<file path="config.mk">
export PLATFORM = asap7
export DESIGN_NAME = wb_stage
export DESIGN_NICKNAME = d
export VERILOG_FILES = /design/src/rtl/wb_pkg.sv /design/src/rtl/wb_load_ext.sv /design/src/rtl/wb_stage.sv
export SDC_FILE = /design/constraint.sdc
export NUM_CORES = 1
export LEC_CHECK = 0
export BUFFER_PORTS_ARGS = -buffer_cell BUFx2_ASAP7_75t_R
export CAP_MARGIN = 0
export CORE_UTILIZATION = 45
export CORNER = BC
export DETAILED_ROUTE_END_ITERATION = 8
export PLACE_DENSITY = 0.78
export SKIP_CTS_REPAIR_TIMING = 1
export SYNTH_ARGS = -nofsm -noshare
export SYNTH_HDL_FRONTEND = slang
export SYNTH_SLANG_ARGS = --single-unit
</file>
<file path="constraint.sdc">
# times in ps, capacitances in fF
create_clock -name clk -period 330 [get_ports clk]
set_input_delay 49.5 -clock clk [delete_from_list [all_inputs] [get_ports clk]]
set_output_delay 49.5 -clock clk [all_outputs]
set_load 1 [all_outputs]
</file>
<file path="src/rtl/wb_pkg.sv">
// wb_pkg: shared widths and encodings for the MEM/WB write-back stage
package wb_pkg;
  localparam int XLEN_DEF  = 32;
  localparam int RA_W_DEF  = 5;
  localparam int CNT_W_DEF = 64;
  typedef enum logic [1:0] {
    WB_SEL_ALU  = 2'b00,
    WB_SEL_LOAD = 2'b01,
    WB_SEL_PC4  = 2'b10,
    WB_SEL_IMM  = 2'b11
  } wb_sel_e;
  localparam logic [2:0] F3_LB  = 3'b000;
  localparam logic [2:0] F3_LH  = 3'b001;
  localparam logic [2:0] F3_LW  = 3'b010;
  localparam logic [2:0] F3_LBU = 3'b100;
  localparam logic [2:0] F3_LHU = 3'b101;
endpackage

</file>
<file path="src/rtl/wb_load_ext.sv">
// wb_load_ext: extracts and extends a byte/half/word from an aligned load word
module wb_load_ext
  import wb_pkg::*;
#(
  parameter int XLEN = XLEN_DEF
) (
  input  logic [XLEN-1:0] rdata,
  input  logic [1:0]      off,
  input  logic [2:0]      funct3,
  output logic [XLEN-1:0] value
);
  logic [7:0]  byte_v;
  logic [15:0] half_v;
  // Halves use off[1] only, so a misaligned half silently picks its containing half
  always_comb begin
    byte_v = rdata[{off, 3'b000} +: 8];
    half_v = rdata[{off[1], 4'b0000} +: 16];
    value  = funct3 == F3_LB  ? {{(XLEN-8){byte_v[7]}}, byte_v} :
             funct3 == F3_LH  ? {{(XLEN-16){half_v[15]}}, half_v} :
             funct3 == F3_LBU ? {{(XLEN-8){1'b0}}, byte_v} :
             funct3 == F3_LHU ? {{(XLEN-16){1'b0}}, half_v} :
             rdata;
  end
endmodule

</file>
<file path="src/rtl/wb_stage.sv">
// wb_stage: MEM/WB pipeline register, write-back mux, RF write/bypass port and retire counter
module wb_stage
  import wb_pkg::*;
#(
  parameter int XLEN  = XLEN_DEF,
  parameter int RA_W  = RA_W_DEF,
  parameter int CNT_W = CNT_W_DEF
) (
  input  logic             clk,
  input  logic             rstn,
  input  logic             stall,
  input  logic             flush,
  input  logic             mem_valid,
  input  logic [XLEN-1:0]  mem_pc,
  input  logic [XLEN-1:0]  mem_alu,
  input  logic [XLEN-1:0]  mem_rdata,
  input  logic [XLEN-1:0]  mem_imm,
  input  logic [2:0]       mem_funct3,
  input  logic [1:0]       mem_wb_sel,
  input  logic [RA_W-1:0]  mem_rd,
  input  logic             mem_rf_we,
  output logic [RA_W-1:0]  rf_wa,
  output logic [XLEN-1:0]  rf_wd,
  output logic             rf_we,
  output logic [RA_W-1:0]  fwd_rd,
  output logic [XLEN-1:0]  fwd_wd,
  output logic             fwd_we,
  output logic             wb_valid,
  output logic [XLEN-1:0]  wb_pc,
  output logic [CNT_W-1:0] instret
);
  logic             valid_q, valid_d;
  logic [XLEN-1:0]  pc_q, pc_d;
  logic [XLEN-1:0]  alu_q, alu_d;
  logic [XLEN-1:0]  rdata_q, rdata_d;
  logic [XLEN-1:0]  imm_q, imm_d;
  logic [2:0]       funct3_q, funct3_d;
  logic [1:0]       wb_sel_q, wb_sel_d;
  logic [RA_W-1:0]  rd_q, rd_d;
  logic             rf_we_q, rf_we_d;
  logic [CNT_W-1:0] instret_q, instret_d;
  logic [XLEN-1:0]  load_val;
  logic [XLEN-1:0]  wd;
  logic             we;

  wb_load_ext #(.XLEN(XLEN)) u_load_ext (
    .rdata  (rdata_q),
    .off    (alu_q[1:0]),
    .funct3 (funct3_q),
    .value  (load_val)
  );

  // MEM/WB next state: flush zeroes the register (bubble), stall holds it, else capture MEM
  always_comb begin
    valid_d  = flush ? 1'b0 : stall ? valid_q  : mem_valid;
    pc_d     = flush ? '0   : stall ? pc_q     : mem_pc;
    alu_d    = flush ? '0   : stall ? alu_q    : mem_alu;
    rdata_d  = flush ? '0   : stall ? rdata_q  : mem_rdata;
    imm_d    = flush ? '0   : stall ? imm_q    : mem_imm;
    funct3_d = flush ? '0   : stall ? funct3_q : mem_funct3;
    wb_sel_d = flush ? '0   : stall ? wb_sel_q : mem_wb_sel;
    rd_d     = flush ? '0   : stall ? rd_q     : mem_rd;
    rf_we_d  = flush ? 1'b0 : stall ? rf_we_q  : mem_rf_we;
  end

  // Write-back value and enable come only from latched fields; x0 never gets a write
  always_comb begin
    wd = wb_sel_q == WB_SEL_ALU  ? alu_q :
         wb_sel_q == WB_SEL_LOAD ? load_val :
         wb_sel_q == WB_SEL_PC4  ? pc_q + XLEN'(4) :
         imm_q;
    we = valid_q & rf_we_q & (rd_q != '0);
  end

  // RF port and bypass tap are the same write; retire only when not held by a stall
  always_comb begin
    rf_wa     = rd_q;
    rf_wd     = wd;
    rf_we     = we;
    fwd_rd    = rd_q;
    fwd_wd    = wd;
    fwd_we    = we;
    wb_valid  = valid_q & ~stall;
    wb_pc     = valid_q ? pc_q : '0;
    instret   = instret_q;
    instret_d = instret_q + CNT_W'(valid_q & ~stall);
  end

  // State registers with asynchronous clear
  always_ff @(posedge clk or negedge rstn) begin
    if (!rstn) begin
      valid_q   <= 1'b0;
      pc_q      <= '0;
      alu_q     <= '0;
      rdata_q   <= '0;
      imm_q     <= '0;
      funct3_q  <= '0;
      wb_sel_q  <= '0;
      rd_q      <= '0;
      rf_we_q   <= 1'b0;
      instret_q <= '0;
    end else begin
      valid_q   <= valid_d;
      pc_q      <= pc_d;
      alu_q     <= alu_d;
      rdata_q   <= rdata_d;
      imm_q     <= imm_d;
      funct3_q  <= funct3_d;
      wb_sel_q  <= wb_sel_d;
      rd_q      <= rd_d;
      rf_we_q   <= rf_we_d;
      instret_q <= instret_d;
    end
  end
endmodule
</file>
==> results.txt, run 1 <==
- Result of the run: complete, but fails checks
* Violations in the final reports: setup timing
- For the pin with the worst max-slew slack, the measured transition is about 180 ps.
- Worst slew slack as a fraction of its limit: between 40 and 50%
- After layout, the worst setup slack is -34.6 ps.
- STA puts the critical path data arrival time at 315 ps.
- The critical path is of the flip-flop to primary output type.
* Leakage component of the power: 122 nW
- In this run the horizontal extent of the chip is 21.9 um.
- Gpl congestion: between 0.5 and 0.6
- Die Area: 478 um^2
* Largest fanout of any net on the critical path: 5
* Class of the worst hold path: primary input to flip-flop
- Critical-path cell with the highest stage delay: DFFASRHQNx1_ASAP7_75t_R
- Final Instance Count excl. Fillers: around 2100
* Arithmetic-cell share of the synthesized area counting full adders, half adders and majority gates: 0%
- CTS saw about 200 sinks.
* Area growth from synthesis to final layout: 30.4%
* Worst clock skew on the final layout: 4.89 ps
* Count of pins on the block boundary: 317
- The synthesized netlist devotes a little under a fifth of its cell area to compound gates.
- Dividing the detail-routed via count by the number of cells gives about 7.1.
* Worst Reg-to-Reg Cells: 6
- Latest clock arrival within the worst-skew pair: a little over 70 ps
* CP max stage delay: 43 ps
- Post-Syn Instances: about 1300
* Number of failing setup endpoints in the final timing report: 48
* Final hold violation count: 0
- Largest net degree at the start of global routing: 94
* First-pass GRT wire length: between 7 and 8 mm
- Most frequently used flop master after synthesis: DFFASRHQNx1_ASAP7_75t_R
* Nets: 2093
- In this run the biggest area consumer among cell types represents a little over two fifths of the synthesized area.
* FF+latch count, synth: between 200 and 250
* Xor/xnor share of the synthesized area: under 10%
- Standard-cell rows: 73
- From bottom edge to top edge, the die measures around 22 um.
- Share of synthesized cell area in and, or, nand and nor gates: around 25%
* Routed wire length: 5.01 mm
- Counting buffers and inverters, the worst setup path is 8 cells deep.
- The most numerous cell type found on the critical path is OR3x2_ASAP7_75t_R.
- Leading cell types by count after synthesis: DFFASRHQNx1_ASAP7_75t_R (204), AND2x2_ASAP7_75t_R (183), AO21x1_ASAP7_75t_R (178)
* Mean cell area of the mapped netlist: between 0.1 and 0.15 um^2
- Number of iterations in the first detailed-routing pass: 4
- Synth async-reset ratio: 100%
* Post-Place Cells: ~1900
* Fraction of layout instances using a drive strength above 1: 45.4%
- Average detailed-routed wire length per instance: roughly 2.4 um
- Critical path required time: around 280 ps
- Peak supply drop: around 0.0037 V
- Global routing finished with a remaining overflow of 0.
* Number of buffers added by the clock tree synthesis step: 25
* Reg-to-reg slack, setup: between 40 and 50 ps
- Walking the worst path, the cells encountered are OR4x2 -> OR3x2 -> OR3x2 -> OR3x2 -> BUFx3 -> OAI21x1 -> AO32x1 -> BUFx3.
- Period utilisation layout: 110%
* Number of port buffers: ~320
- The wire-length estimate of the detail-placed layout is 3.67 mm.
- Post-synth top area cell: DFFASRHQNx1_ASAP7_75t_R
* GRT Util Overall: between 10% and 20%
* # diodes: 0
* Critical path startpoint category: flip-flop
* Number of distinct standard cells referenced by the synthesized netlist: 35
- The longest clock path from root to sink contains 3 buffers.
* Max Transition Viols Final: 0
- Based on the critical path, the design can be clocked at up to around 2700 MHz.
* Level count of the clock H-tree: 1
- Post-detailed-route count of antenna-violating nets: 0
- Initial cell density of the core: a little under half
- Instance count along the most critical hold path: 3
- Clock root buffer master: BUFx4_ASAP7_75t_R
* Number of global-route vias before repair: approximately 13000
* Most frequently used cell type in the post-synthesis netlist: DFFASRHQNx1_ASAP7_75t_R
- The critical path contains buffers and inverters numbering 2 combined.
- Share of the yosys chip area belonging to registers: between 40 and 50%
- Number of warnings issued by yosys: 1
- After the first detailed-routing iteration, the DRC count stood at 374.
- The completed layout was analyzed and its total power is about 0.0023 W.
* Setup repair after global routing missed its margin: true
- The synthesized netlist occupies a cell area of about 180 um^2.
- Max-cap violations in this run came to 0.
- Post-route core utilization: 59.3%
* Top area cells in the synthesized netlist: DFFASRHQNx1_ASAP7_75t_R (44%), AND2x2_ASAP7_75t_R (9.0%), AO21x1_ASAP7_75t_R (8.8%)
- Via count: approximately 15000
* Crit-path leading delay family: simple AND/OR/NAND/NOR gates
- For this design the ratio of total power to cell area is 10000 mW/mm^2.
- Minimum clock period after layout: about 360 ps
- Clock-pin transition on the worst setup and hold timing paths: approximately 13 ps
- Core Box Area: just under 400 um^2
- After synthesis, the largest family of logic cells by area is simple AND/OR/NAND/NOR gates.
* DRC violations left: 0
* Element type at the critical path end: primary output
- TritonCTS clock tree: built
==> report_power, final <==
part / internal [W] / switching (W) / leakage (nW) / total [W]
combinational: 0.000328 / 0.000288 / 93.5 / 0.000616
clock: 0.000554 / 0.000354 / 6.31 / 0.000908
sequential: 0.000731 / 0.0000705 / 22.5 / 0.000801
==> registers in the layout (all words and copies together) (netlist names) <==
| name | count |
|---|---|
| valid_q | 1 |
| alu_q | 32 |
| wb_sel_q | 2 |
| funct3_q | 3 |
| rdata_q | 32 |
| fwd_rd | 5 |
| rf_we_q | 1 |
| pc_q | 32 |
| imm_q | 32 |
| instret | 64 |
==> routing by layer <==
metal | track usage, % | share of wire (%) | wire length (um) | vias up
M7 | 0 | 0 | 0 | -
M6 | 0 | 0 | 0 | 0
M5 | 4.10 | 4.1 | 204 | 4
M4 | 5.50 | 15 | 774 | 227
M3 | 22.1 | 47 | 2370 | 1332
M2 | 26.6 | 33 | 1650 | 8075
M1 | - | - | - | 5367
==> final timing paths <==
check / from / endpoint
max in group asynchronous: rstn / funct3_q[0]
min in group asynchronous: rstn / alu_q[6]
min reg2reg: instret[63] / instret[63]
max: pc_q[5] / fwd_wd[26]
min: mem_rdata[23] / rdata_q[23]
max reg2reg: instret[0] / instret[63]
==> layout make-up <==
type	instances	area [um^2]
clock buffer	39	6.91
clock inverter	3	0.248
fill	1950	159
inverter	100	4.45
multi-input combinational	875	87.2
tie	204	8.92
sequential	204	77.3
timing repair buffer	539	42.3
tap	146	4.26
==> placed cells by master (no fill, tap or decap), drive strengths merged <==
cell	count
DFFASRHQN	204
OA211	13
AOI21	13
AND2	183
AO32	12
OR2	21
AND4	3
XOR2	8
AO221	13
BUF	578
OR5	14
AOI211	3
OA21	24
AO21	178
AND5	1
AOI221	1
NOR3	1
NAND2	25
OR4	32
OAI22	8
AO22	3
NOR2	165
OAI21	39
TIEHI	204
OA22	6
INV	103
OR3	49
AOI22	10
XNOR2	42
AND3	8
==> stage by stage <==
| stage | instance area (um^2) | setup WS, ps | hold slack, ps | setup TNS [ps] |
|---|---|---|---|---|
| 3_3_place_gp | 209 | 28.2 | 42.3 | 0 |
| 2_1_floorplan | 187 | 23.3 | 32.6 | 0 |
| 4_1_cts | 216 | -52.5 | -22.8 | -1491 |
| 5_1_grt | 232 | -45.8 | 0.170 | -1502 |
| 6_report | 232 | -34.6 | 5.58 | -963 |
| 3_5_place_dp | 209 | 26.6 | 43.1 | 0 |
==> worst reg2reg max path, stage by stage (launching register included) <==
cell                     delay (ps)
DFFASRHQNx1_ASAP7_75t_R          51
OR5x1_ASAP7_75t_R                40
OR4x1_ASAP7_75t_R                47
OR4x2_ASAP7_75t_R                49
OR3x2_ASAP7_75t_R                40
OR4x1_ASAP7_75t_R                34
XNOR2x1_ASAP7_75t_R              10
==> cells by family (layout without fill, tap and decap cells) <==
family	after synthesis	count (layout)
AO/OA/AOI/OAI	323	323
XOR/XNOR	50	50
buffers and inverters	226	681
flip-flops	204	204
other	1	204
AND/OR/NAND/NOR	502	502
(Power assumes the default switching activity.)
==> run 2, diff against run 1 <==
- PLACE_DENSITY: 0.78 -> 0.69
- clock period: 330 -> 392 ps (I/O delays scaled with it)
==> run 2 against run 1 <==
Net effect:
- the run now ends clean
- global-route usage up 0.22 points
- total power down 19%
- core utilization down 3.6 points
- clock power down 18%
- final area down 6.1%
- count of clock-buffer cells in the layout up 3
- combinational power down 25%
- clock skew down 1.3 ps
- sequential power down 15%
- largest power group unchanged
- routed wire length down 1.6%
==> results.txt, run 2 (same netlist as run 1, synthesis figures left out) <==
- The run finished with clean final reports.
- The average wire per cell in the routed design is 2.53 um (+6.6%).
* Nets: 1930 (-7.8%)
* Dpl ws: 45.9 ps (+19.2 ps)
* Core Box Area: 391 um^2 (unchanged)
- The critical path goes through OR4x2 -> OR3x2 -> OR3x2 -> OR3x2 -> XOR2x2 -> OA211x2 -> BUFx2.
* Routed wire length: 4.93 mm (-1.6%)
* Critical path startpoint category: flip-flop
* Number of iterations in the first detailed-routing pass: 4 (unchanged)
* Final-layout setup total negative slack: 0 ps (+963 ps)
* Minimum clock period after layout: a little under 400 ps
- Worst path bufs/invs: 1 (-1)
- Class of the worst hold path: primary input to flip-flop
* Worst clock skew on the final layout: 3.63 ps (-1.26 ps)
- Achievable Freq: roughly 2600 MHz
- Crit-path leading delay family: simple AND/OR/NAND/NOR gates
* Ratio of routed vias to standard cells: 7.11 (about the same)
- The clock network latency to the later pin of the worst-skew pair was 75 ps (+2 ps).
* Leakage component of the power: 110 nW (-9.9%)
* Gpl congestion: 0.591 (+2.7%)
* PwrDens: 8660 mW/mm^2 (-14%)
* Period utilisation layout: a little over nine tenths
* Number of failing setup endpoints in the final timing report: 0 (-100%)
* GR Layer Usage M4: 4.79% (-0.71 points)
* Area growth from synthesis to final layout: 22.4%
* Arrival @ worst endpoint: 328 ps (+12 ps)
- Clock-pin transition on the worst setup and hold timing paths: 13 ps (about the same)
- Max Transition Viols Final: 0 (unchanged)
- Buffer levels on the longest clock path: 3 (unchanged)
* Cell seen most often among critical-path stages: OR3x2_ASAP7_75t_R
- Floorplan die height: 21.9 um (unchanged)
- The global routing usage summed across all routing layers is 12.0% (+0.22 points).
- The M3 track demand over resource came to 22.9% (+0.78 points).
- Worst slew slack as a fraction of its limit: 46.5% (+2.3 points)
- Setup repair after global routing could not meet its margin everywhere.
* Number of port buffers: 316 (unchanged)
* Cell depth of the worst setup path: 7 (-1)
- The overall overflow remaining after global route is 0 (unchanged).
* Post-detailed-route count of antenna-violating nets: 0 (unchanged)
- TritonCTS built the clock tree.
* Total half-perimeter wirelength after legalization and detailed placement: 3.73 mm (+1.6%)
* Clock root buffer master: BUFx4_ASAP7_75t_R
- The endpoint required time on the critical path is 333 ps (+53 ps).
* Level count of the clock H-tree: 1 (unchanged)
* CP max stage delay: 51 ps (+9 ps)
- The critical path is of the flip-flop to primary output type.
* TritonCTS Sinks: 204 (unchanged)
* Final hold violation count: 0 (unchanged)
- The count of cells along the worst register-to-register path was 6 (unchanged).
- Flip-flop count of the largest register after layout: 64 (unchanged)
* Sum of internal, switching and leakage power: 0.00188 W (-19%)
- First-pass GRT wire length: 7.23 mm (+1.5%)
* Largest net degree at the start of global routing: 61 (-35%)
- The die area was 478 um^2 (unchanged).
- Slew of the pin with the lowest slew margin: 171 ps (-7.26 ps)
- Fraction of layout instances using a drive strength above 1: 39.9% (-5.5 points)
- Most common library cell in the layout ignoring fill and taps: BUFx2_ASAP7_75t_R
* Die X-Extent: 21.9 um (unchanged)
* Element type at the critical path end: primary output
- Count of pins on the block boundary: 317 (unchanged)
- Initial cell density of the core: 45.5% (unchanged)
- The fraction of M2 tracks used by global routing came to 27.2% (+0.63 points).
* Number of DRC markers after the initial detailed-route iteration: 291 (-22%)
* Instance count along the most critical hold path: 3 (unchanged)
- Final worst-path setup slack: 5.70 ps (+40.3 ps)
- The DRC violations left was 0 (unchanged).
* GR peak layer: M2
* Largest fanout of any net on the critical path: 6 (+1)
- The slowest stage of the critical path is the DFFASRHQNx1_ASAP7_75t_R cell.
- Number of global-route vias before repair: 12769 (+0.13%)
- Reported max-cap violation count: 0 (unchanged)
* Peak supply drop: 0.00287 V (-23%)
* Via count: 13859 (-7.6%)
* Commonest cells after routing, fill and taps aside: BUFx2_ASAP7_75t_R (324), DFFASRHQNx1_ASAP7_75t_R (204), TIEHIx1_ASAP7_75t_R (204)
* Standard-cell rows: 73 (unchanged)
* Number of buffers added by the clock tree synthesis step: 26 (+4.0%)
- The final antenna diode count came to 0 (unchanged).
-- run 2: final timing paths --
check / start / end / slack [ps]
hold / removal: mem_pc[26] / pc_q[26] / 7
min in group asynchronous: rstn / alu_q[19] / 11
setup reg to reg: instret[0] / instret[60] / 85
max in group asynchronous: rstn / instret[12] / 278
hold reg to reg: instret[63] / instret[63] / 42
setup / recovery: pc_q[4] / fwd_wd[24] / 6
-- run 2: routing by layer --
metal | routed length [um] | share of wire (%)
M7 | 0 | 0
M6 | 20 | 0.41
M5 | 283 | 5.7
M4 | 645 | 13
M3 | 2270 | 46
M2 | 1710 | 35
-- run 2: area by class of cell --
type / count / area (um^2)
repair buffers: 375 / 28.8
clock inverters: 2 / 0.146
multi-input cells: 875 / 86.8
fillers: 2124 / 173
clock buffers: 42 / 6.85
inverters: 100 / 4.42
well taps: 146 / 4.26
tie cells: 204 / 8.92
flip-flops and latches: 204 / 77.3
-- run 2: worst min-delay path, stage by stage --
cell,delay (ps)
BUFx2_ASAP7_75t_R,10
AO21x1_ASAP7_75t_R,12
AND2x2_ASAP7_75t_R,13
-- run 2: through the flow --
step                      instances  utilization, %  area [um^2]  hold WS [ps]
after floorplan                1509               -          187          40.5
after global routing           1948            55.7          218          1.74
final                          1948            55.7          218          6.55
after global placement         1870            53.1          207          41.8
after CTS                      1914            54.9          214        -0.430
after detailed placement       1870            53.1          207          42.3
-- run 2: power breakdown --
group / total (W) / internal (W) / leakage [nW] / switching [W]
sequential: 0.000679 / 0.000616 / 22.5 / 0.0000636
clock: 0.000744 / 0.000450 / 6.02 / 0.000295
combinational: 0.000461 / 0.000236 / 81.7 / 0.000225
==> run 3, diff against run 2 <==
- RECOVER_POWER: not set -> 100
==> run 3 against run 2 <==
Net effect:
- first-iteration DRC count grew 3.1%
- via count shrank 0.25%
- final area shrank 0.38%
- register-to-register slack lost 9.9 ps
- sequential power is essentially flat
- highest routed layer unchanged
==> results.txt, run 3 (same netlist as run 1, synthesis figures left out) <==
* Slew of the pin with the lowest slew margin: 289 ps (+118 ps)
- The hold violation total from the final report came to 0 (unchanged).
- Number of buffers added by the clock tree synthesis step: 26 (unchanged)
* Average detailed-routed wire length per instance: 2.53 um (-0.10%)
- The die span in y came to 21.9 um (unchanged).
- R2r startpoint: instret[0]
- The detailed-route wire length came to 4.92 mm (-0.10%).
- # diodes: 0 (unchanged)
- The number of H-tree levels is 1 (unchanged).
- The count of cells along the worst register-to-register path is 6 (unchanged).
* Die Area: 478 um^2 (unchanged)
- Largest fanout of any net on the critical path: 6 (unchanged)
* Post-route core utilization: 55.5% (-0.21 points)
* TritonCTS clock tree: built
- Setup repair after global routing could not meet its margin everywhere.
* Die X-Extent: 21.9 um (unchanged)
- Hold wc startpoint: mem_pc[26]
* Critical-path cell with the highest stage delay: DFFASRHQNx1_ASAP7_75t_R
- Area after detailed placement: 207 um^2 (unchanged)
- Post-detailed-route count of antenna-violating nets: 0 (unchanged)
- The flip-flop count of the largest register, all copies and words added is 64 (unchanged).
- The delay of the slowest cell on the worst path came to 51 ps (about the same).
- The maximum achievable frequency is 2590 MHz (about the same).
- The pin count of the biggest net entering global routing was 61 (unchanged).
* Peak supply drop: 0.00286 V (-0.22%)
- STA classifies the critical path endpoint as a primary output.
- The number of DRC markers in iteration 0 came to 300 (+3.1%).
- The global-route wire length before repair was 7.23 mm (unchanged).
- The finished layout cell area was 217 um^2 (-0.38%).
- The static leakage is 109 nW (-0.98%).
- STA classifies the critical path startpoint as a flip-flop.
- The final weighted congestion in routability-driven placement is 0.591 (unchanged).
- Clock-pin transition on the worst setup and hold timing paths: 13 ps (about the same)
* Class of the worst hold path: primary input to flip-flop
* Nets: 1930 (unchanged)
- The via total after detailed routing was 13825 (-0.25%).
* GRT Util Overall: 12.0% (unchanged)
- Clock root buffer master: BUFx4_ASAP7_75t_R
* Fraction of layout instances using a drive strength above 1: 39.7% (-0.22 points)
- Initial cell density of the core: 45.5% (unchanged)
- Worst clock skew on the final layout: 3.50 ps (-0.136 ps)
- The count of buffers inserted at the top-level ports is 316 (unchanged).
* Count of pins on the block boundary: 317 (unchanged)
- M3 layer wire length in the routed design: 2.27 mm (+0.31%)
- The final count of negative-setup-slack endpoints came to 0 (unchanged).
* Arrival @ worst endpoint: 328 ps (about the same)
* Total half-perimeter wirelength after legalization and detailed placement: 3.73 mm (unchanged)
* M4 WL: 648 um (+0.47%)
- Area growth from synthesis to final layout: 21.9%
- The via count of the first global-routing pass is 12769 (unchanged).
- Cell seen most often among critical-path stages: OR3x2_ASAP7_75t_R
* Max Transition Viols Final: 0 (unchanged)
- The M2 routed wirelength after detailed routing came to 1.70 mm (-0.64%).
- Instance count along the most critical hold path: 3 (unchanged)
- The critical path in this run is classified as flip-flop to primary output.
- The max-slew headroom at the worst pin was 9.75% (-37 points).
- Standard-cell rows: 73 (unchanged)
- Tracing the worst setup path back leads to its startpoint at pc_q[4].
- DRC violations left: 0 (unchanged)
* Number of iterations in the first detailed-routing pass: 4 (unchanged)
- Core Box Area: 391 um^2 (unchanged)
- The clock network latency to the later pin of the worst-skew pair is 75 ps (about the same).
- The library cells used most frequently in the layout, excluding fill and tap cells, are BUFx2_ASAP7_75t_R (342), DFFASRHQNx1_ASAP7_75t_R (204), TIEHIx1_ASAP7_75t_R (204).
- Critical path required time: 333 ps (about the same)
- Buffer levels on the longest clock path: 3 (unchanged)
* Reported max-cap violation count: 0 (unchanged)
- Most common library cell in the layout ignoring fill and taps: BUFx2_ASAP7_75t_R
- The number of sinks handled by clock tree synthesis came to 204 (unchanged).
* Period utilisation layout: 98.6% (about the same)
- Uppermost layer routed: M6
* Global route total overflow: 0 (unchanged)
- The flow ran to the end, and the final reports show no timing, DRC or antenna violations.
* Ordered list of cells on the worst path: OR4x2 -> OR3x2 -> OR3x2 -> OR3x2 -> XOR2x2 -> OA211x2 -> BUFx2
* Ratio of routed vias to standard cells: 7.10 (-0.25%)
- PwrDens: 8690 mW/mm^2 (+0.29%)
- The shortest clock period the worst path allows after layout was 386 ps (+0.116 ps).
==> run 3: cell types whose count changed in the layout (fill, tap and decap cells not counted), moves of 2 or more <==
cell                change
BUFx2_ASAP7_75t_R      +18
BUFx3_ASAP7_75t_R       -9
BUFx6f_ASAP7_75t_R      -8
INVx1_ASAP7_75t_R       +2
==> run 3: cell type report <==
type	instances	area, um^2
clock buffers	42	6.85
clock inverters	2	0.146
fillers	2144	174
inverters	100	4.37
multi-input cells	875	86.8
flip-flops and latches	204	77.3
well taps	146	4.26
tie cells	204	8.92
repair buffers	375	28.1
==> run 3: path summary, 6_finish.rpt <==
path | end | slack (ps)
worst min register to register | instret[63] | 42
worst min-delay path | pc_q[26] | 7
worst max-delay path | fwd_wd[24] | 6
worst max register to register | instret[60] | 75
min in group asynchronous | alu_q[19] | 32
max in group asynchronous | fwd_rd[1] | 206
==> run 3: power breakdown <==
part,switching (W),leakage (nW),internal (W)
Combinational,0.000224,80.6,0.000235
Clock,0.000295,6.02,0.000450
Sequential,0.0000636,22.5,0.000616
Total,0.000582,109,0.00130
==> run 3: worst max-delay path, delay by kind of cell (launching register included) <==
family                    cells  cell delay (ps)
xor gates and xnor gates      1               23
and+or+nand+nor               4              138
buffers and inverters         1               16
DFF                           1               51
AOI/OAI and AO/OA             1               24
==> run 3: per-stage QoR <==
step                TNS [ps]  total power [W]  setup WS, ps  cells  hold WS [ps]
finish                     0          0.00188          5.58   1948          6.67
global route           -14.1          0.00194         -3.53   1948          1.74
CTS                     -767          0.00188         -34.4   1914        -0.430
detailed placement         0          0.00114          45.9   1870          42.3
global placement           0          0.00114          50.1   1870          41.8
floorplan                  0          0.00100          76.0   1509          40.5
==> run 3: routing by layer <==
metal  global-route usage (%)  up-vias
M1                          -     5039
M2                       27.2     7474
M3                       22.9     1075
M4                       4.79      233
M5                       4.12        4
M6                      0.454        0
M7                          0        -
